File: src/rtl/rv_test_mon_pkg.sv
// Shared constants and state encoding for the riscv-tests pass/fail monitor.
// Register indices follow the ABI names s10 (x26, done flag) and s11 (x27, pass flag).
package rv_test_mon_pkg;

    localparam logic [4:0]  REG_S10  = 5'd26;
    localparam logic [4:0]  REG_S11  = 5'd27;
    localparam logic [31:0] PASS_VAL = 32'h1;

    typedef enum logic [2:0] {
        RUN,
        SETTLE,
        PASS,
        FAIL,
        TMO
    } mon_state_e;

    function automatic logic is_terminal(input mon_state_e s);
        return (s == PASS) || (s == FAIL) || (s == TMO);
    endfunction

endpackage

File: src/rtl/rv_sat_counter.sv
// Saturating up-counter with synchronous clear; clear beats increment.
// Holds at all-ones instead of wrapping.
module rv_sat_counter #(
    parameter int W = 8
) (
    input  logic         clk,
    input  logic         rst_n,
    input  logic         inc,
    input  logic         clr,
    output logic [W-1:0] cnt
);

    always_ff @(posedge clk or negedge rst_n) begin
        if (!rst_n) begin
            cnt <= '0;
        end else if (clr) begin
            cnt <= '0;
        end else if (inc && (cnt != '1)) begin
            cnt <= cnt + 1'b1;
        end
    end

endmodule

File: src/rtl/rv_test_result_monitor.sv
// Snoops register-file writes to s10/s11 and latches a sticky PASS/FAIL/TIMEOUT verdict.
// Verdict lands SETTLE_CYCLES+1 edges after the s10 write; no backpressure, pure observer.
module rv_test_result_monitor
    import rv_test_mon_pkg::*;
#(
    parameter int TIMEOUT_CYCLES = 1000,
    parameter int SETTLE_CYCLES  = 5,
    parameter int CNT_W          = 32
) (
    input  logic             clk,
    input  logic             rst_n,
    input  logic             clear,
    input  logic             wb_we,
    input  logic [4:0]       wb_waddr,
    input  logic [31:0]      wb_wdata,
    output logic             done,
    output logic             pass,
    output logic             fail,
    output logic             timeout,
    output logic             done_pulse,
    output logic [CNT_W-1:0] cycle_cnt,
    output logic [31:0]      s11_val
);

    localparam int SW = $clog2(SETTLE_CYCLES) + 1;

    mon_state_e        state_q, state_d;
    logic [31:0]       s10_q, s11_q, s11_hold_q;
    logic              done_pulse_q, done_pulse_d;
    logic [SW-1:0]     settle_cnt;
    logic              s10_set, in_run, in_settle, settle_last, cyc_last;

    always_ff @(posedge clk or negedge rst_n) begin
        if (!rst_n) begin
            s10_q <= '0;
            s11_q <= '0;
        end else if (clear) begin
            s10_q <= '0;
            s11_q <= '0;
        end else if (wb_we) begin
            if (wb_waddr == REG_S10) s10_q <= wb_wdata;
            if (wb_waddr == REG_S11) s11_q <= wb_wdata;
        end
    end

    assign s10_set   = (s10_q == PASS_VAL);
    assign in_settle = (state_q == SETTLE);
    assign in_run    = (state_q == RUN) || in_settle;

    rv_sat_counter #(.W(CNT_W)) u_cycle_cnt (
        .clk   (clk),
        .rst_n (rst_n),
        .inc   (in_run),
        .clr   (clear),
        .cnt   (cycle_cnt)
    );

    // Restarts from zero whenever SETTLE is (re)entered or s10 drops.
    rv_sat_counter #(.W(SW)) u_settle_cnt (
        .clk   (clk),
        .rst_n (rst_n),
        .inc   (in_settle && s10_set),
        .clr   (clear || !in_settle || !s10_set),
        .cnt   (settle_cnt)
    );

    assign settle_last = in_settle && s10_set && (settle_cnt == SW'(SETTLE_CYCLES - 1));
    assign cyc_last    = (cycle_cnt == CNT_W'(TIMEOUT_CYCLES - 1));

    always_comb begin
        state_d = state_q;
        unique case (state_q)
            RUN: begin
                if (cyc_last)     state_d = TMO;
                else if (s10_set) state_d = SETTLE;
            end
            SETTLE: begin
                if (settle_last)  state_d = (s11_q == PASS_VAL) ? PASS : FAIL;
                else if (cyc_last) state_d = TMO;
                else if (!s10_set) state_d = RUN;
            end
            default: state_d = state_q;
        endcase
        if (clear) state_d = RUN;
        done_pulse_d = !is_terminal(state_q) && is_terminal(state_d);
    end

    always_ff @(posedge clk or negedge rst_n) begin
        if (!rst_n) begin
            state_q      <= RUN;
            done_pulse_q <= 1'b0;
            s11_hold_q   <= '0;
        end else begin
            state_q      <= state_d;
            done_pulse_q <= done_pulse_d;
            if (clear)                     s11_hold_q <= '0;
            else if (!is_terminal(state_q)) s11_hold_q <= s11_q;
        end
    end

    assign pass       = (state_q == PASS);
    assign fail       = (state_q == FAIL);
    assign timeout    = (state_q == TMO);
    assign done       = pass | fail | timeout;
    assign done_pulse = done_pulse_q;
    assign s11_val    = is_terminal(state_q) ? s11_hold_q : s11_q;

endmodule

File: config.mk
export PLATFORM = ihp-sg13g2
export DESIGN_NAME = rv_test_result_monitor
export DESIGN_NICKNAME = d
export VERILOG_FILES = /design/src/rtl/rv_test_mon_pkg.sv /design/src/rtl/rv_sat_counter.sv /design/src/rtl/rv_test_result_monitor.sv
export SDC_FILE = /design/constraint.sdc
export NUM_CORES = 1
export LEC_CHECK = 0
export BUFFER_PORTS_ARGS = -buffer_cell sg13g2_buf_4
export CORE_MARGIN = 20
export CORE_UTILIZATION = 35
export CTS_BUF_LIST = sg13g2_buf_8
export DETAILED_ROUTE_END_ITERATION = 7
export PLACE_DENSITY_LB_ADDON = 0.08
export SLEW_MARGIN = 0
export SYNTH_ARGS = -nofsm -noshare
export SYNTH_HDL_FRONTEND = slang
export SYNTH_HIERARCHICAL = 1
export SYNTH_SLANG_ARGS = --single-unit
File: constraint.sdc
create_clock -name clk -period 1.35 [get_ports clk]
set_input_delay 0.2025 -clock clk [delete_from_list [all_inputs] [get_ports clk]]
set_output_delay 0.2025 -clock clk [all_outputs]
set_load 0.1 [all_outputs]
After elaboration in Yosys (flattened, before gate mapping) --
Cells that the tools add are included.
Storage, ports and cells: input bits 41, register bits 136, word-level logic and storage cells 69, output and inout bits 69
Operators by class: eq/ne operators 15, $add $sub $neg 2, reductions and logical operators 23, bitwise operators 2, multiplexer cells 20
Operator list (count):
- $mux 32 | 10
- $eq 32x1->1 const B | 2
- $add 32x1->32 const B | 1
- $eq 32x10->1 const B | 1
- $ne 32x32->1 const B | 1
- $mux 3 | 6
- $eq 3x2->1 const B | 4
- $eq 5x5->1 const B | 2
- $reduce_bool 2->1 | 5
- $mux 4 | 2
- $logic_or 1x1->1 | 7
- $eq 3x3->1 const B | 2
- $pmux 3 s2 | 1
- $logic_and 1x1->1 | 5
- $add 4x1->4 const B | 1
- $eq 4x3->1 const B | 1
- $ne 4x4->1 const B | 1
- $reduce_and 2->1 | 2
- $eq 3x1->1 const B | 1
- $logic_not 1->1 | 3
- $logic_not 3->1 | 1
- $or 1x1->1 | 2
- $mux 1 | 1

Depth between registers and ports, before layout --
Gate-level depths: netlist of the first run.
word-level depth 10, gate-level depth with buffers 7, gate-level depth less buffers 7

Modules after synthesis --
The synthesis of the first run kept the hierarchy.
Modules (own cells, without submodules):
- rv_test_result_monitor | sequential area each 4898.9 um2, area each 8415.2 um2, instances 1, cells each 456
- rv_sat_counter at u_cycle_cnt | sequential area each 1567.6 um2, area each 3155.2 um2, instances 1, cells each 190
- rv_sat_counter at u_settle_cnt | sequential area each 196.0 um2, area each 344.7 um2, instances 1, cells each 19

Worst setup path before layout of the first run --
No wires, ideal clock.
path kind reg2reg, start reg state_q[2], end reg s11_hold_q[10], data arrival time 1.772 ns, path slack -0.541 ns, stages on the path, launching flop included 7, buffers on the path 1, clock period less this slack 1.891 ns, required time 1.231 ns, cell sequence dfrbpq_1 > inv_2 > nor3_2 > nor2_2 > buf_8 > mux2_1 > and2_1
Between the ends: elaborated cells between the ends (all ways) 7, classes of those cells eq/ne: 3; mux: 2; reduce/logical: 2
RTL lines:
- from (decl) | RTL line rv_test_result_monitor.sv:27 | mon_state_e state_q, state_d;
- from (signal assigned) | RTL line rv_test_result_monitor.sv:94 | state_q <= state_d;
- $eq 3x3->1
- named net timeout | RTL line rv_test_result_monitor.sv:19 | output logic timeout,
- $logic_or 1x1->1 | RTL line rv_test_mon_pkg.sv:18 | return (s == PASS) || (s == FAIL) || (s == TMO);
- $mux 32
- named net s11_val[10] | RTL line rv_test_result_monitor.sv:22 | output logic [31:0] s11_val
- $mux 32
- to (signal assigned) | RTL line rv_test_result_monitor.sv:97 | else if (!is_terminal(state_q)) s11_hold_q <= s11_q;
- to (decl) | RTL line rv_test_result_monitor.sv:28 | logic [31:0] s10_q, s11_q, s11_hold_q;
The timed path passes the listed nets, and every way through them passes these cells. A chain may end at the register's enable or synchronous reset.

Worst setup path after layout of the first run --
start reg state_q[2], end out s11_val[21]
Between the ends: longest elaborated chain between the ends 4, elaborated cells between the ends (all ways) 6, classes of those cells eq/ne: 3; mux: 1; reduce/logical: 2
Ends and longest elaborated chain (RTL line):
- $eq 3x2->1 | rv_test_mon_pkg.sv:18
- $logic_or 1x1->1 | rv_test_mon_pkg.sv:18
- $logic_or 1x1->1 * | rv_test_mon_pkg.sv:18
- $mux 32 *
- to (decl) | rv_test_result_monitor.sv:22
Mark *: on every way between the ends. The rest lies on a longest branch, timed or not.

==> results.json, run 1 <==
{
  "seq_power_share_pct": 56.0,
  "power.leakage_uw": 1.19,
  "crit_arrival_ns": 1.16,
  "switching_share_pct": 15.6,
  "drtPass1Iterations": 4,
  "synth-xor-area-share_pct": 1.10,
  "cts_buffer_depth": 3,
  "fin_setup_tns_ns": -0.249,
  "layout_min_cycle_time_ns": 1.37,
  "start_util_pct": 35.6,
  "pwr-share-comb_pct": 3.5,
  "p_sw_uw": 1530,
  "die_area_um2": 50400,
  "irDropWorstVdd_v": 0.0153,
  "critical_path_peak_fanout": 8,
  "intPower_uw": 8300,
  "num_rows": 48,
  "cts_root_buf": "buf_8",
  "die_w_um": 225,
  "worst-setup-path-type": "flip-flop to primary output",
  "tap-cell-count": 0,
  "grt_pass1_vias": 6099,
  "post-place-cells": 867,
  "clk_pin_slew_ns": 0.02,
  "min_to": "s11_q[30]$_DFFE_PN0P_",
  "routedWlPerCell_um": 27.8,
  "vias": 5559,
  "tritoncts": "done",
  "grt.overflow.total": 0,
  "slew_headroom_pct": 90.5,
  "dp_hpwl_mm": 20.8,
  "fillers": 1967,
  "rrSetupSlack_ns": 0.02,
  "drv_slew": 0,
  "ys.warnings.count": 5,
  "cts_buffers": 49,
  "min_from": "wb_wdata[30]",
  "ys_seq_area_share_pct": 55.9,
  "failed_checks": "fanout limit, setup timing",
  "synthSimpleGateAreaFrac_pct": 25.6,
  "synth_cell_type_count": 33,
  "rr_startpoint": "s10_q[29]$_DFFE_PN0P_",
  "synth_comb_area_leader": "simple AND/OR/NAND/NOR gates",
  "htree_levels": 5,
  "hold_viol": 0,
  "rsz0062_at_grt": "true",
  "clk_latency_ns": 0.30,
  "instances_no_fill": 952,
  "areaGrowthSynthToFinish_pct": 37.2,
  "fin_nets": 985,
  "io_pins": 110,
  "whs_ns": 0.0737,
  "ctsHoldBuffers": 0,
  "worst_pin_slew_ns": 0.238,
  "synth_nets": 706,
  "final_util_pct": 48.9,
  "synth_area_um2": 11900,
  "totalWireLength_mm": 26.4,
  "drtAntennaViolNets": 0,
  "reg2reg_depth": 8,
  "gr-usage-all-layers_pct": 7.02,
  "antenna_found_initial": 0,
  "numClockSinks": 136,
  "cap_violations": 0,
  "endpoint_kind": "primary output",
  "p_per_area_nw_per_um2": 601,
  "gp_congestion": 0.522,
  "finalCritPeriodShare_pct": 101,
  "setup_viol": 29,
  "core_um2": 33400,
  "grt_pass1_wl_mm": 41.3,
  "muxShareOfSynthArea_pct": 5.63,
  "status": "complete, but fails checks",
  "vias_per_cell": 5.84,
  "cp-start-kind": "flip-flop",
  "io_buffers": 109,
  "required_ns": 1.15,
  "drc_errors": 0,
  "drv_fanout": 1,
  "setup_slack_ns": -0.0161,
  "ys_ff_latch": 136,
  "pwr-share-clk_pct": 40.5,
  "place_ws_ns": -0.0836,
  "die_h_um": 225,
  "max_freq_mhz": 732,
  "min_path_cells": 3,
  "antennaDiodeCount": 0,
  "drive_gt1_share_pct": 31.8,
  "grt_start_max_net_pins": 17,
  "timing.rr.end": "u_settle_cnt/cnt[2]$_DFFE_PN0P_",
  "syn_inst": 665,
  "hold_path.class": "input pin to flip-flop",
  "initialDrtViolationCount": 191,
  "syn_avg_cell_area_um2": 17.9,
  "synth_compound_area_share_pct": 7.55,
  "finClkSkew_ns": 0.00740
}
-- power by group through the flow --
stage / Clock [uW] / Sequential, uW / Combinational [uW]
5_1_grt: 4230 / 5500 / 376
6_report: 3980 / 5500 / 343
3_5_place_dp: 0 / 5550 / 336
3_3_place_gp: 0 / 5550 / 332
4_1_cts: 4040 / 5500 / 349
2_1_floorplan: 0 / 5570 / 93.2
-- routing by layer --
| metal | wire, um | GRT usage, % | vias up | part of all wire, % |
|---|---|---|---|---|
| Metal5 | 0 | 0 | - | 0 |
| Metal4 | 252 | 0.0433 | 0 | 0.95 |
| Metal3 | 12100 | 11.8 | 39 | 46 |
| Metal2 | 14100 | 16.8 | 2545 | 53 |
| Metal1 | - | - | 2975 | - |
-- what timing repair did --
item                                   4_1_cts  5_1_grt
pin swaps                                   10       15
setup buffers                               15       13
gates resized for setup                     45       23
endpoints found under the hold margin        0        0
cloned                                       0        0
setup endpoints to repair                   46       68
-- logic make-up (layout without fill, tap and decap cells) --
family | Yosys count | count (layout)
xor+xnor | 9 | 9
simple gates | 332 | 332
compound gates | 97 | 97
flops | 136 | 136
buf+inv | 54 | 341
mux | 37 | 37
-- cells in the final DEF (no fill, tap or decap), types with 5 or more instances in the layout --
master,count
nor4_1,12
xnor2_1,9
mux2_2,32
buf_4,80
nor2_1,27
nand4_1,15
nand3_1,13
and2_1,41
and4_1,14
inv_1,26
nor3_2,10
nor3_1,11
nor2b_1,10
buf_2,24
nor4_2,16
o21ai_1,10
nand2_1,141
dfrbpq_1,101
dfrbpq_2,35
a21oi_1,83
mux2_1,5
buf_1,115
buf_8,91
-- flip-flops by register name, indices dropped and copies added, names as in the netlist --
name / count
u_cycle_cnt/cnt: 32
u_settle_cnt/cnt: 4
state_q: 3
s10_q: 32
done_pulse: 1
s11_q: 32
s11_hold_q: 32
-- per-stage QoR --
stage	instance area, um2	total power, uW
2_1_floorplan	12000	5660
3_3_place_gp	14300	5880
3_5_place_dp	14300	5880
4_1_cts	16100	9890
5_1_grt	16300	10100
6_report	16300	9830
-- area by class of cell --
cell class | count | area (um2) | area share, %
clock buffer | 49 | 1160 | 7.07
clock inverter | 10 | 54.4 | 0.333
inverter | 17 | 98.0 | 0.599
multi-input combinational | 475 | 4930 | 30.2
sequential | 136 | 6730 | 41.1
timing repair buffer | 265 | 3390 | 20.7
-- critical path, cell delays in order (launching register included) --
cell      delay [ns]
dfrbpq_2        0.21
inv_4           0.03
nor3_2          0.09
nor2_2          0.06
buf_8           0.10
buf_8           0.09
mux2_2          0.16
buf_8           0.12
-- worst max-delay path by stage --
stage                                            to            startpoint  cells after the start  slack (ns)
floorplan                  s11_hold_q[10]$_DFF_PN0_  state_q[2]$_DFF_PN0_                      6       -0.34
global placement    u_cycle_cnt/cnt[29]$_DFFE_PN0P_  state_q[2]$_DFF_PN0_                      7       -0.05
detailed placement  u_cycle_cnt/cnt[29]$_DFFE_PN0P_  state_q[2]$_DFF_PN0_                      7       -0.08
CTS                                     s11_val[28]  state_q[2]$_DFF_PN0_                      7       -0.07
global route                            s11_val[28]  state_q[2]$_DFF_PN0_                      7       -0.11
finish                                  s11_val[21]  state_q[2]$_DFF_PN0_                      7       -0.02
-- synth_stat cells --
| cell | number | share of area [%] |
|---|---|---|
| nand2_1 | 142 | 8.6 |
| dfrbpq_1 | 136 | 56 |
| a21oi_1 | 83 | 6.3 |
| and2_1 | 42 | 3.2 |
| mux2_1 | 37 | 5.6 |
| nor2_1 | 29 | 1.8 |
| buf_1 | 23 | 1.4 |
| nor3_1 | 17 | 1.3 |
| nor4_1 | 17 | 1.6 |
| inv_1 | 16 | 0.73 |
| nand4_1 | 15 | 1.4 |
| and4_1 | 14 | 1.7 |
| nand3_1 | 13 | 0.99 |
| nor2b_1 | 11 | 0.84 |
| nor4_2 | 11 | 2.0 |
| o21ai_1 | 10 | 0.76 |
| xnor2_1 | 9 | 1.1 |
| buf_8 | 7 | 1.4 |
| buf_2 | 6 | 0.46 |
| nand2b_1 | 4 | 0.30 |
| nor3_2 | 4 | 0.55 |
| or4_1 | 4 | 0.49 |
| or3_1 | 3 | 0.32 |
| a221oi_1 | 2 | 0.24 |
| and3_1 | 2 | 0.21 |
| a21o_1 | 1 | 0.11 |
| a21oi_2 | 1 | 0.12 |
| and3_2 | 1 | 0.11 |
| buf_4 | 1 | 0.12 |
| inv_2 | 1 | 0.061 |
| nor2_2 | 1 | 0.091 |
| nor2b_2 | 1 | 0.11 |
| or2_2 | 1 | 0.091 |
(Power assumes the default switching activity.)
==> inputs of run 2 (changes only) <==
--- a/config.mk
+++ b/config.mk
@@ -5,12 +5,15 @@
 export SDC_FILE = /design/constraint.sdc
 export NUM_CORES = 1
 export LEC_CHECK = 0
+export ABC_AREA = 1
+export ABC_CLOCK_PERIOD_IN_PS = 1350
 export BUFFER_PORTS_ARGS = -buffer_cell sg13g2_buf_4
 export CORE_MARGIN = 20
 export CORE_UTILIZATION = 35
 export CTS_BUF_LIST = sg13g2_buf_8
 export DETAILED_ROUTE_END_ITERATION = 7
 export PLACE_DENSITY_LB_ADDON = 0.08
+export SKIP_CTS_REPAIR_TIMING = 1
 export SLEW_MARGIN = 0
 export SYNTH_ARGS = -nofsm -noshare
 export SYNTH_HDL_FRONTEND = slang
==> run 2 against run 1 <==
The flow still finishes with violations (fanout limit, setup timing). Worst setup slack worse by 1.1 ns. Hold slack about the same. Final area up 14%. Critical path type is now flip-flop to flip-flop. Global-route usage down 0.092 points. Power up 11%. Register-to-register slack worse by 1.1 ns. Utilization up 3.8 points. First-iteration DRC count up 14%. Combinational power rose to 3.3 times the previous value. Clock-buffer cell count unchanged. Highest routed layer is now Metal5.
==> results.json, run 2 <==
{
  "crit_buf_inv": 2,
  "cp_top_family": "simple AND/OR/NAND/NOR gates",
  "synth_area_um2": 12700,
  "io_pins": 110,
  "final_cell_mix": "194 x nand2_1, 166 x buf_1, 129 x dfrbpq_1, 93 x nor2_1",
  "yosysTopAreaCell": "dfrbpq_1",
  "synth_cell_type_count": 29,
  "clk_pin_slew_ns": 0.02,
  "tritoncts": "done",
  "worst_pin_slew_ns": 0.256,
  "cts_buffer_depth": 3,
  "required_ns": 1.53,
  "drv_slew": 0,
  "cp-start-kind": "flip-flop",
  "final_util_pct": 52.7,
  "rrSetupSlack_ns": -1.08,
  "p_total_uw": 10900,
  "setup_viol": 66,
  "die_w_um": 230,
  "cts_root_buf": "buf_8",
  "synth_top_area_share_pct": 52.5,
  "path_depth": 19,
  "rsz0062_at_grt": "true",
  "fin_nets": 1244,
  "totalWireLength_mm": 28.8,
  "synth_nets": 898,
  "ys_seq_area_share_pct": 52.5,
  "ys_ff_latch": 136,
  "layout_min_cycle_time_ns": 2.43,
  "worst-setup-path-type": "flip-flop to flip-flop",
  "p_per_area_nw_per_um2": 588,
  "finalCritPeriodShare_pct": 180,
  "hold_viol": 0,
  "crit_slowest_cell": "dfrbpq_2",
  "dp_hpwl_mm": 21.6,
  "max_freq_mhz": 411,
  "reg2reg_depth": 19,
  "gr-usage-all-layers_pct": 6.93,
  "drive_gt1_share_pct": 29.0,
  "endpoint_kind": "flip-flop",
  "vias_per_cell": 5.23,
  "drtPass1Iterations": 4,
  "vias": 6337,
  "crit_arrival_ns": 2.61,
  "start_util_pct": 36.0,
  "fillers": 1992,
  "antennaDiodeCount": 0,
  "tap-cell-count": 0,
  "drc_errors": 0,
  "ys.warnings.count": 5,
  "finClkSkew_ns": 0.00885,
  "cpMostUsedCell": "nor3_2",
  "cts_buffers": 49,
  "gp_congestion": 0.523,
  "htree_levels": 5,
  "grt.overflow.total": 0,
  "antenna_found_initial": 0,
  "grt_start_max_net_pins": 17,
  "clk_latency_ns": 0.31,
  "critical_path_peak_fanout": 6,
  "path_cells": "nand2_2 > nor3_2 > nand4_1 > nor3_2 > nand4_1 > nor3_2 > nand4_1 > buf_2 > nor3_2 > nand4_1 > nor3_2 > nand4_1 > nor3_2 > nand3_1 > nand2_2 > nand2_2 > buf_2 > nand2_1 > nand2_1",
  "irDropWorstVdd_v": 0.0101,
  "synth_area_leaders": "dfrbpq_1 53%, nand2_1 11%, nor2_1 5.9%",
  "ys.flop_type": "dfrbpq_1",
  "min_path_cells": 3,
  "syn_inst": 857,
  "io_buffers": 109,
  "slew_headroom_pct": 89.8,
  "initialDrtViolationCount": 217,
  "syn_avg_cell_area_um2": 14.8,
  "power.leakage_uw": 1.21,
  "setup_slack_ns": -1.08,
  "hold_path.class": "input pin to flip-flop",
  "yosys.cell_count.top_type": "nand2_1",
  "grt_pass1_vias": 6504,
  "drtAntennaViolNets": 0,
  "synth_common_cells": "197 x nand2_1, 136 x dfrbpq_1, 103 x nor2_1",
  "num_rows": 49,
  "numClockSinks": 136,
  "failed_checks": "fanout limit, setup timing",
  "die_h_um": 230,
  "drv_fanout": 1,
  "grt_pass1_wl_mm": 43.1,
  "cap_violations": 0,
  "final_common_cell": "nand2_1",
  "die_area_um2": 53100,
  "areaGrowthSynthToFinish_pct": 46.3,
  "status": "complete, but fails checks",
  "core_um2": 35200,
  "max_stage_delay_ns": 0.18,
  "routedWlPerCell_um": 23.8
}
[run 2: cell types whose count changed after synthesis, sizes merged, moves of 37 or more]
cell   change
and2      -42
nand2     +77
inv       +81
nor2      +97
a21oi     -65
o21ai     +71
mux2      -37
[run 2: path summary, 6_finish.rpt]
check | to | from
max | u_cycle_cnt/cnt[16]$_DFFE_PN0P_ | u_cycle_cnt/cnt[1]$_DFFE_PN0P_
min | s10_q[23]$_DFFE_PN0P_ | wb_wdata[23]
max reg2reg | u_cycle_cnt/cnt[16]$_DFFE_PN0P_ | u_cycle_cnt/cnt[1]$_DFFE_PN0P_
min reg2reg | s11_q[22]$_DFFE_PN0P_ | s11_q[22]$_DFFE_PN0P_
max in group asynchronous | state_q[0]$_DFF_PN0_ | rst_n
min in group asynchronous | s11_q[1]$_DFFE_PN0P_ | rst_n
[run 2: cell families (layout without fill, tap and decap cells)]
| group | Yosys count | count (layout) | synth area share (%) |
|---|---|---|---|
| AND/OR/NAND/NOR | 479 | 479 | 31.6 |
| buffers and inverters | 140 | 494 | 8.49 |
| flip-flops | 136 | 136 | 52.5 |
| AO/OA/AOI/OAI | 100 | 100 | 7.19 |
| XOR/XNOR | 2 | 2 | 0.229 |
[run 2: area by class of cell]
class | count | area, um2 | area share (%)
multi-input cells | 581 | 5080 | 27.3
flip-flops and latches | 136 | 6680 | 36.0
clock inverters | 10 | 54.4 | 0.293
repair buffers | 337 | 4880 | 26.3
inverters | 98 | 720 | 3.88
clock buffers | 49 | 1160 | 6.23
[run 2: report_power, final]
| group | total, uW | switching (uW) | internal (uW) |
|---|---|---|---|
| combinational | 1140 | 649 | 492 |
| clock | 4030 | 1360 | 2670 |
| sequential | 5750 | 68.6 | 5680 |
[run 2: worst reg2reg max path, stage by stage, from the launching register on]
cell and delay, ns:
dfrbpq_2 0.18, nand2_2 0.06, nor3_2 0.10, nand4_1 0.17, nor3_2 0.12, nand4_1 0.16
nor3_2 0.11, nand4_1 0.12, buf_2 0.12, nor3_2 0.08, nand4_1 0.16, nor3_2 0.12
nand4_1 0.16, nor3_2 0.11, nand3_1 0.12, nand2_2 0.07, nand2_2 0.12, buf_2 0.14
nand2_1 0.04, nand2_1 0.05
[run 2: metal layers]
metal   routed length, um  global-route usage, %
Metal5                 16                      0
Metal3              13000                   11.8
Metal2              15600                   16.4
Metal4                260                      0
[run 2: stage by stage]
step | instances | hold slack [ns] | setup TNS (ns) | setup WS, ns | cell area (um2)
2_1_floorplan | 857 | 0.265 | -61.08 | -1.59 | 13000
3_3_place_gp | 1086 | 0.279 | -28.75 | -0.917 | 15400
3_5_place_dp | 1086 | 0.280 | -32.97 | -1.05 | 15400
4_1_cts | 1145 | 0.0487 | -41.09 | -1.07 | 16600
5_1_grt | 1211 | 0.0474 | -49.93 | -1.36 | 18600
6_report | 1211 | 0.0733 | -37.78 | -1.08 | 18600
==> inputs of run 3 (changes only) <==
--- a/config.mk
+++ b/config.mk
@@ -9,10 +9,11 @@
 export ABC_CLOCK_PERIOD_IN_PS = 1350
 export BUFFER_PORTS_ARGS = -buffer_cell sg13g2_buf_4
 export CORE_MARGIN = 20
-export CORE_UTILIZATION = 35
+export CORE_UTILIZATION = 46
 export CTS_BUF_LIST = sg13g2_buf_8
 export DETAILED_ROUTE_END_ITERATION = 7
 export PLACE_DENSITY_LB_ADDON = 0.08
+export REMOVE_ABC_BUFFERS = 1
 export SKIP_CTS_REPAIR_TIMING = 1
 export SLEW_MARGIN = 0
 export SYNTH_ARGS = -nofsm -noshare
==> run 3 against run 2 <==
The run still ends with fanout limit, setup timing unresolved. Maximum frequency hardly changed. Largest power group unchanged. Final area decreased by 2.0%. Hold slack better by 0.0031 ns. Combinational power shrank 12%. Register-to-register slack about the same. Critical path depth grew 8. Die area is 20% lower. Worst setup slack gained 0.0012 ns. Via count is 3.9% higher. Largest cell class unchanged. Clock skew shrank 0.0022 ns. Wire length fell by 4.2%. Highest routed layer is now Metal4.
==> results.json, run 3 (same netlist as run 2, synthesis figures left out) <==
{
  "io_buffers": 109,
  "cts_buffer_depth": 3,
  "clk_latency_ns": 0.30,
  "start_util_pct": 47.1,
  "irDropWorstVdd_v": 0.0222,
  "endpoint_kind": "flip-flop",
  "layout_min_cycle_time_ns": 2.43,
  "finalCritPeriodShare_pct": 180,
  "power.leakage_uw": 0.700,
  "die_w_um": 206,
  "rsz0062_at_grt": "true",
  "drv_fanout": 1,
  "drv_slew": 0,
  "num_rows": 43,
  "setup_slack_ns": -1.08,
  "htree_levels": 5,
  "vias": 6585,
  "place_ws_ns": -1.05,
  "gr-usage-all-layers_pct": 8.16,
  "crit_arrival_ns": 2.62,
  "drtAntennaViolNets": 0,
  "numClockSinks": 136,
  "grt.overflow.total": 0,
  "cp-start-kind": "flip-flop",
  "wl_metal2_mm": 15.3,
  "worst_pin_slew_ns": 0.244,
  "cts_root_buf": "buf_8",
  "totalWireLength_mm": 27.6,
  "antenna_found_initial": 0,
  "drtPass1Iterations": 5,
  "placed_cell_area_um2": 15000,
  "grt_start_max_net_pins": 17,
  "wl_metal4_um": 683,
  "routedWlPerCell_um": 23.0,
  "tritoncts": "done",
  "slew_headroom_pct": 90.3,
  "grt_pass1_vias": 6468,
  "die_area_um2": 42500,
  "worst-setup-path-type": "flip-flop to flip-flop",
  "required_ns": 1.53,
  "critical_path_peak_fanout": 3,
  "tap-cell-count": 0,
  "instances_no_fill": 1201,
  "finClkSkew_ns": 0.00664,
  "final_common_cell": "buf_1",
  "io_pins": 110,
  "status": "complete, but fails checks",
  "initialDrtViolationCount": 337,
  "failed_checks": "fanout limit, setup timing",
  "dp_hpwl_mm": 20.0,
  "antennaDiodeCount": 0,
  "final_area_um2": 18200,
  "core_um2": 26900,
  "setup_viol": 65,
  "final_cell_mix": "181 x buf_1, 158 x nand2_1, 134 x dfrbpq_1, 93 x nor2_1, 86 x inv_1",
  "cap_violations": 0,
  "grt_pass1_wl_mm": 40.5,
  "hold_path.class": "input pin to flip-flop",
  "clk_pin_slew_ns": 0.03,
  "gp_congestion": 0.533,
  "wl_metal3_mm": 11.6,
  "p_total_uw": 10700,
  "hold_viol": 0,
  "max_freq_mhz": 411,
  "areaGrowthSynthToFinish_pct": 43.4,
  "fin_nets": 1236,
  "post-place-cells": 1076,
  "drive_gt1_share_pct": 28.5,
  "drc_errors": 0,
  "die_h_um": 206,
  "vias_per_cell": 5.48,
  "p_per_area_nw_per_um2": 590,
  "cts_buffers": 49
}
## run 3: cell types whose count changed in the layout (fill, tap and decap cells not counted), moves of 11 or more
cell / delta
inv_2: +15
buf_1: +15
inv_4: -32
buf_2: -21
buf_16: -11
nand2_1: -36
inv_1: +15
nand2_2: +36
buf_8: +13
## run 3: area by class of cell
class                           instances  area (um2)
Multi-Input combinational cell        581        5210
Sequential cell                       136        6670
Clock inverter                          8        43.5
Fill cell                            1344        8720
Clock buffer                           49        1160
Inverter                               98         573
Timing Repair Buffer                  329        4550
## run 3: metal layers
layer	vias to the layer above	share of wire [%]	global-route usage, %
Metal1	3515	-	-
Metal3	154	42	13.0
Metal4	0	2.5	0
Metal2	2916	56	20.5
Metal5	-	0	0
## run 3: final timing paths
path,startpoint,cells past startpoint,end,slack (ns)
hold reg to reg,s11_q[6]$_DFFE_PN0P_,2,s11_q[6]$_DFFE_PN0P_,0.29
setup reg to reg,u_cycle_cnt/cnt[1]$_DFFE_PN0P_,27,u_cycle_cnt/cnt[16]$_DFFE_PN0P_,-1.08
max in group asynchronous,rst_n,3,u_cycle_cnt/cnt[4]$_DFFE_PN0P_,0.75
min in group asynchronous,rst_n,2,s10_q[17]$_DFFE_PN0P_,0.27
hold / removal,wb_wdata[23],3,s10_q[23]$_DFFE_PN0P_,0.08
setup / recovery,u_cycle_cnt/cnt[1]$_DFFE_PN0P_,27,u_cycle_cnt/cnt[16]$_DFFE_PN0P_,-1.08
## run 3: per-stage QoR
step | hold WS (ns) | setup TNS [ns] | util [%]
after CTS | 0.0539 | -39.47 | 60.2
after global routing | 0.0570 | -47.11 | 67.6
after global placement | 0.279 | -29.52 | 55.8
after floorplan | 0.258 | -104.33 | -
final | 0.0764 | -37.15 | 67.6
after detailed placement | 0.281 | -32.11 | 55.8
## run 3: critical path, stage by stage, from the launching register on
cell and delay, ns:
dfrbpq_1 0.18, nand2_2 0.06, nor3_2 0.08, nand4_1 0.15, nor3_2 0.12, nand4_1 0.17
nor3_2 0.14, buf_1 0.10, buf_1 0.06, buf_1 0.06, buf_1 0.06, buf_1 0.06
buf_1 0.07, buf_1 0.08, buf_1 0.08, buf_1 0.07, buf_1 0.08, buf_1 0.07
buf_1 0.06, buf_1 0.11, nand2_1 0.06, inv_1 0.05, nand2_1 0.05, inv_1 0.05
nor2_1 0.04, nor3_1 0.09, nand2_1 0.08, nand2_1 0.04
## run 3: report_power, final
| group | total (uW) | switching, uW | internal, uW |
|---|---|---|---|
| Combinational | 1000 | 601 | 398 |
| Clock | 3990 | 1320 | 2670 |
| Sequential | 5750 | 68.5 | 5680 |
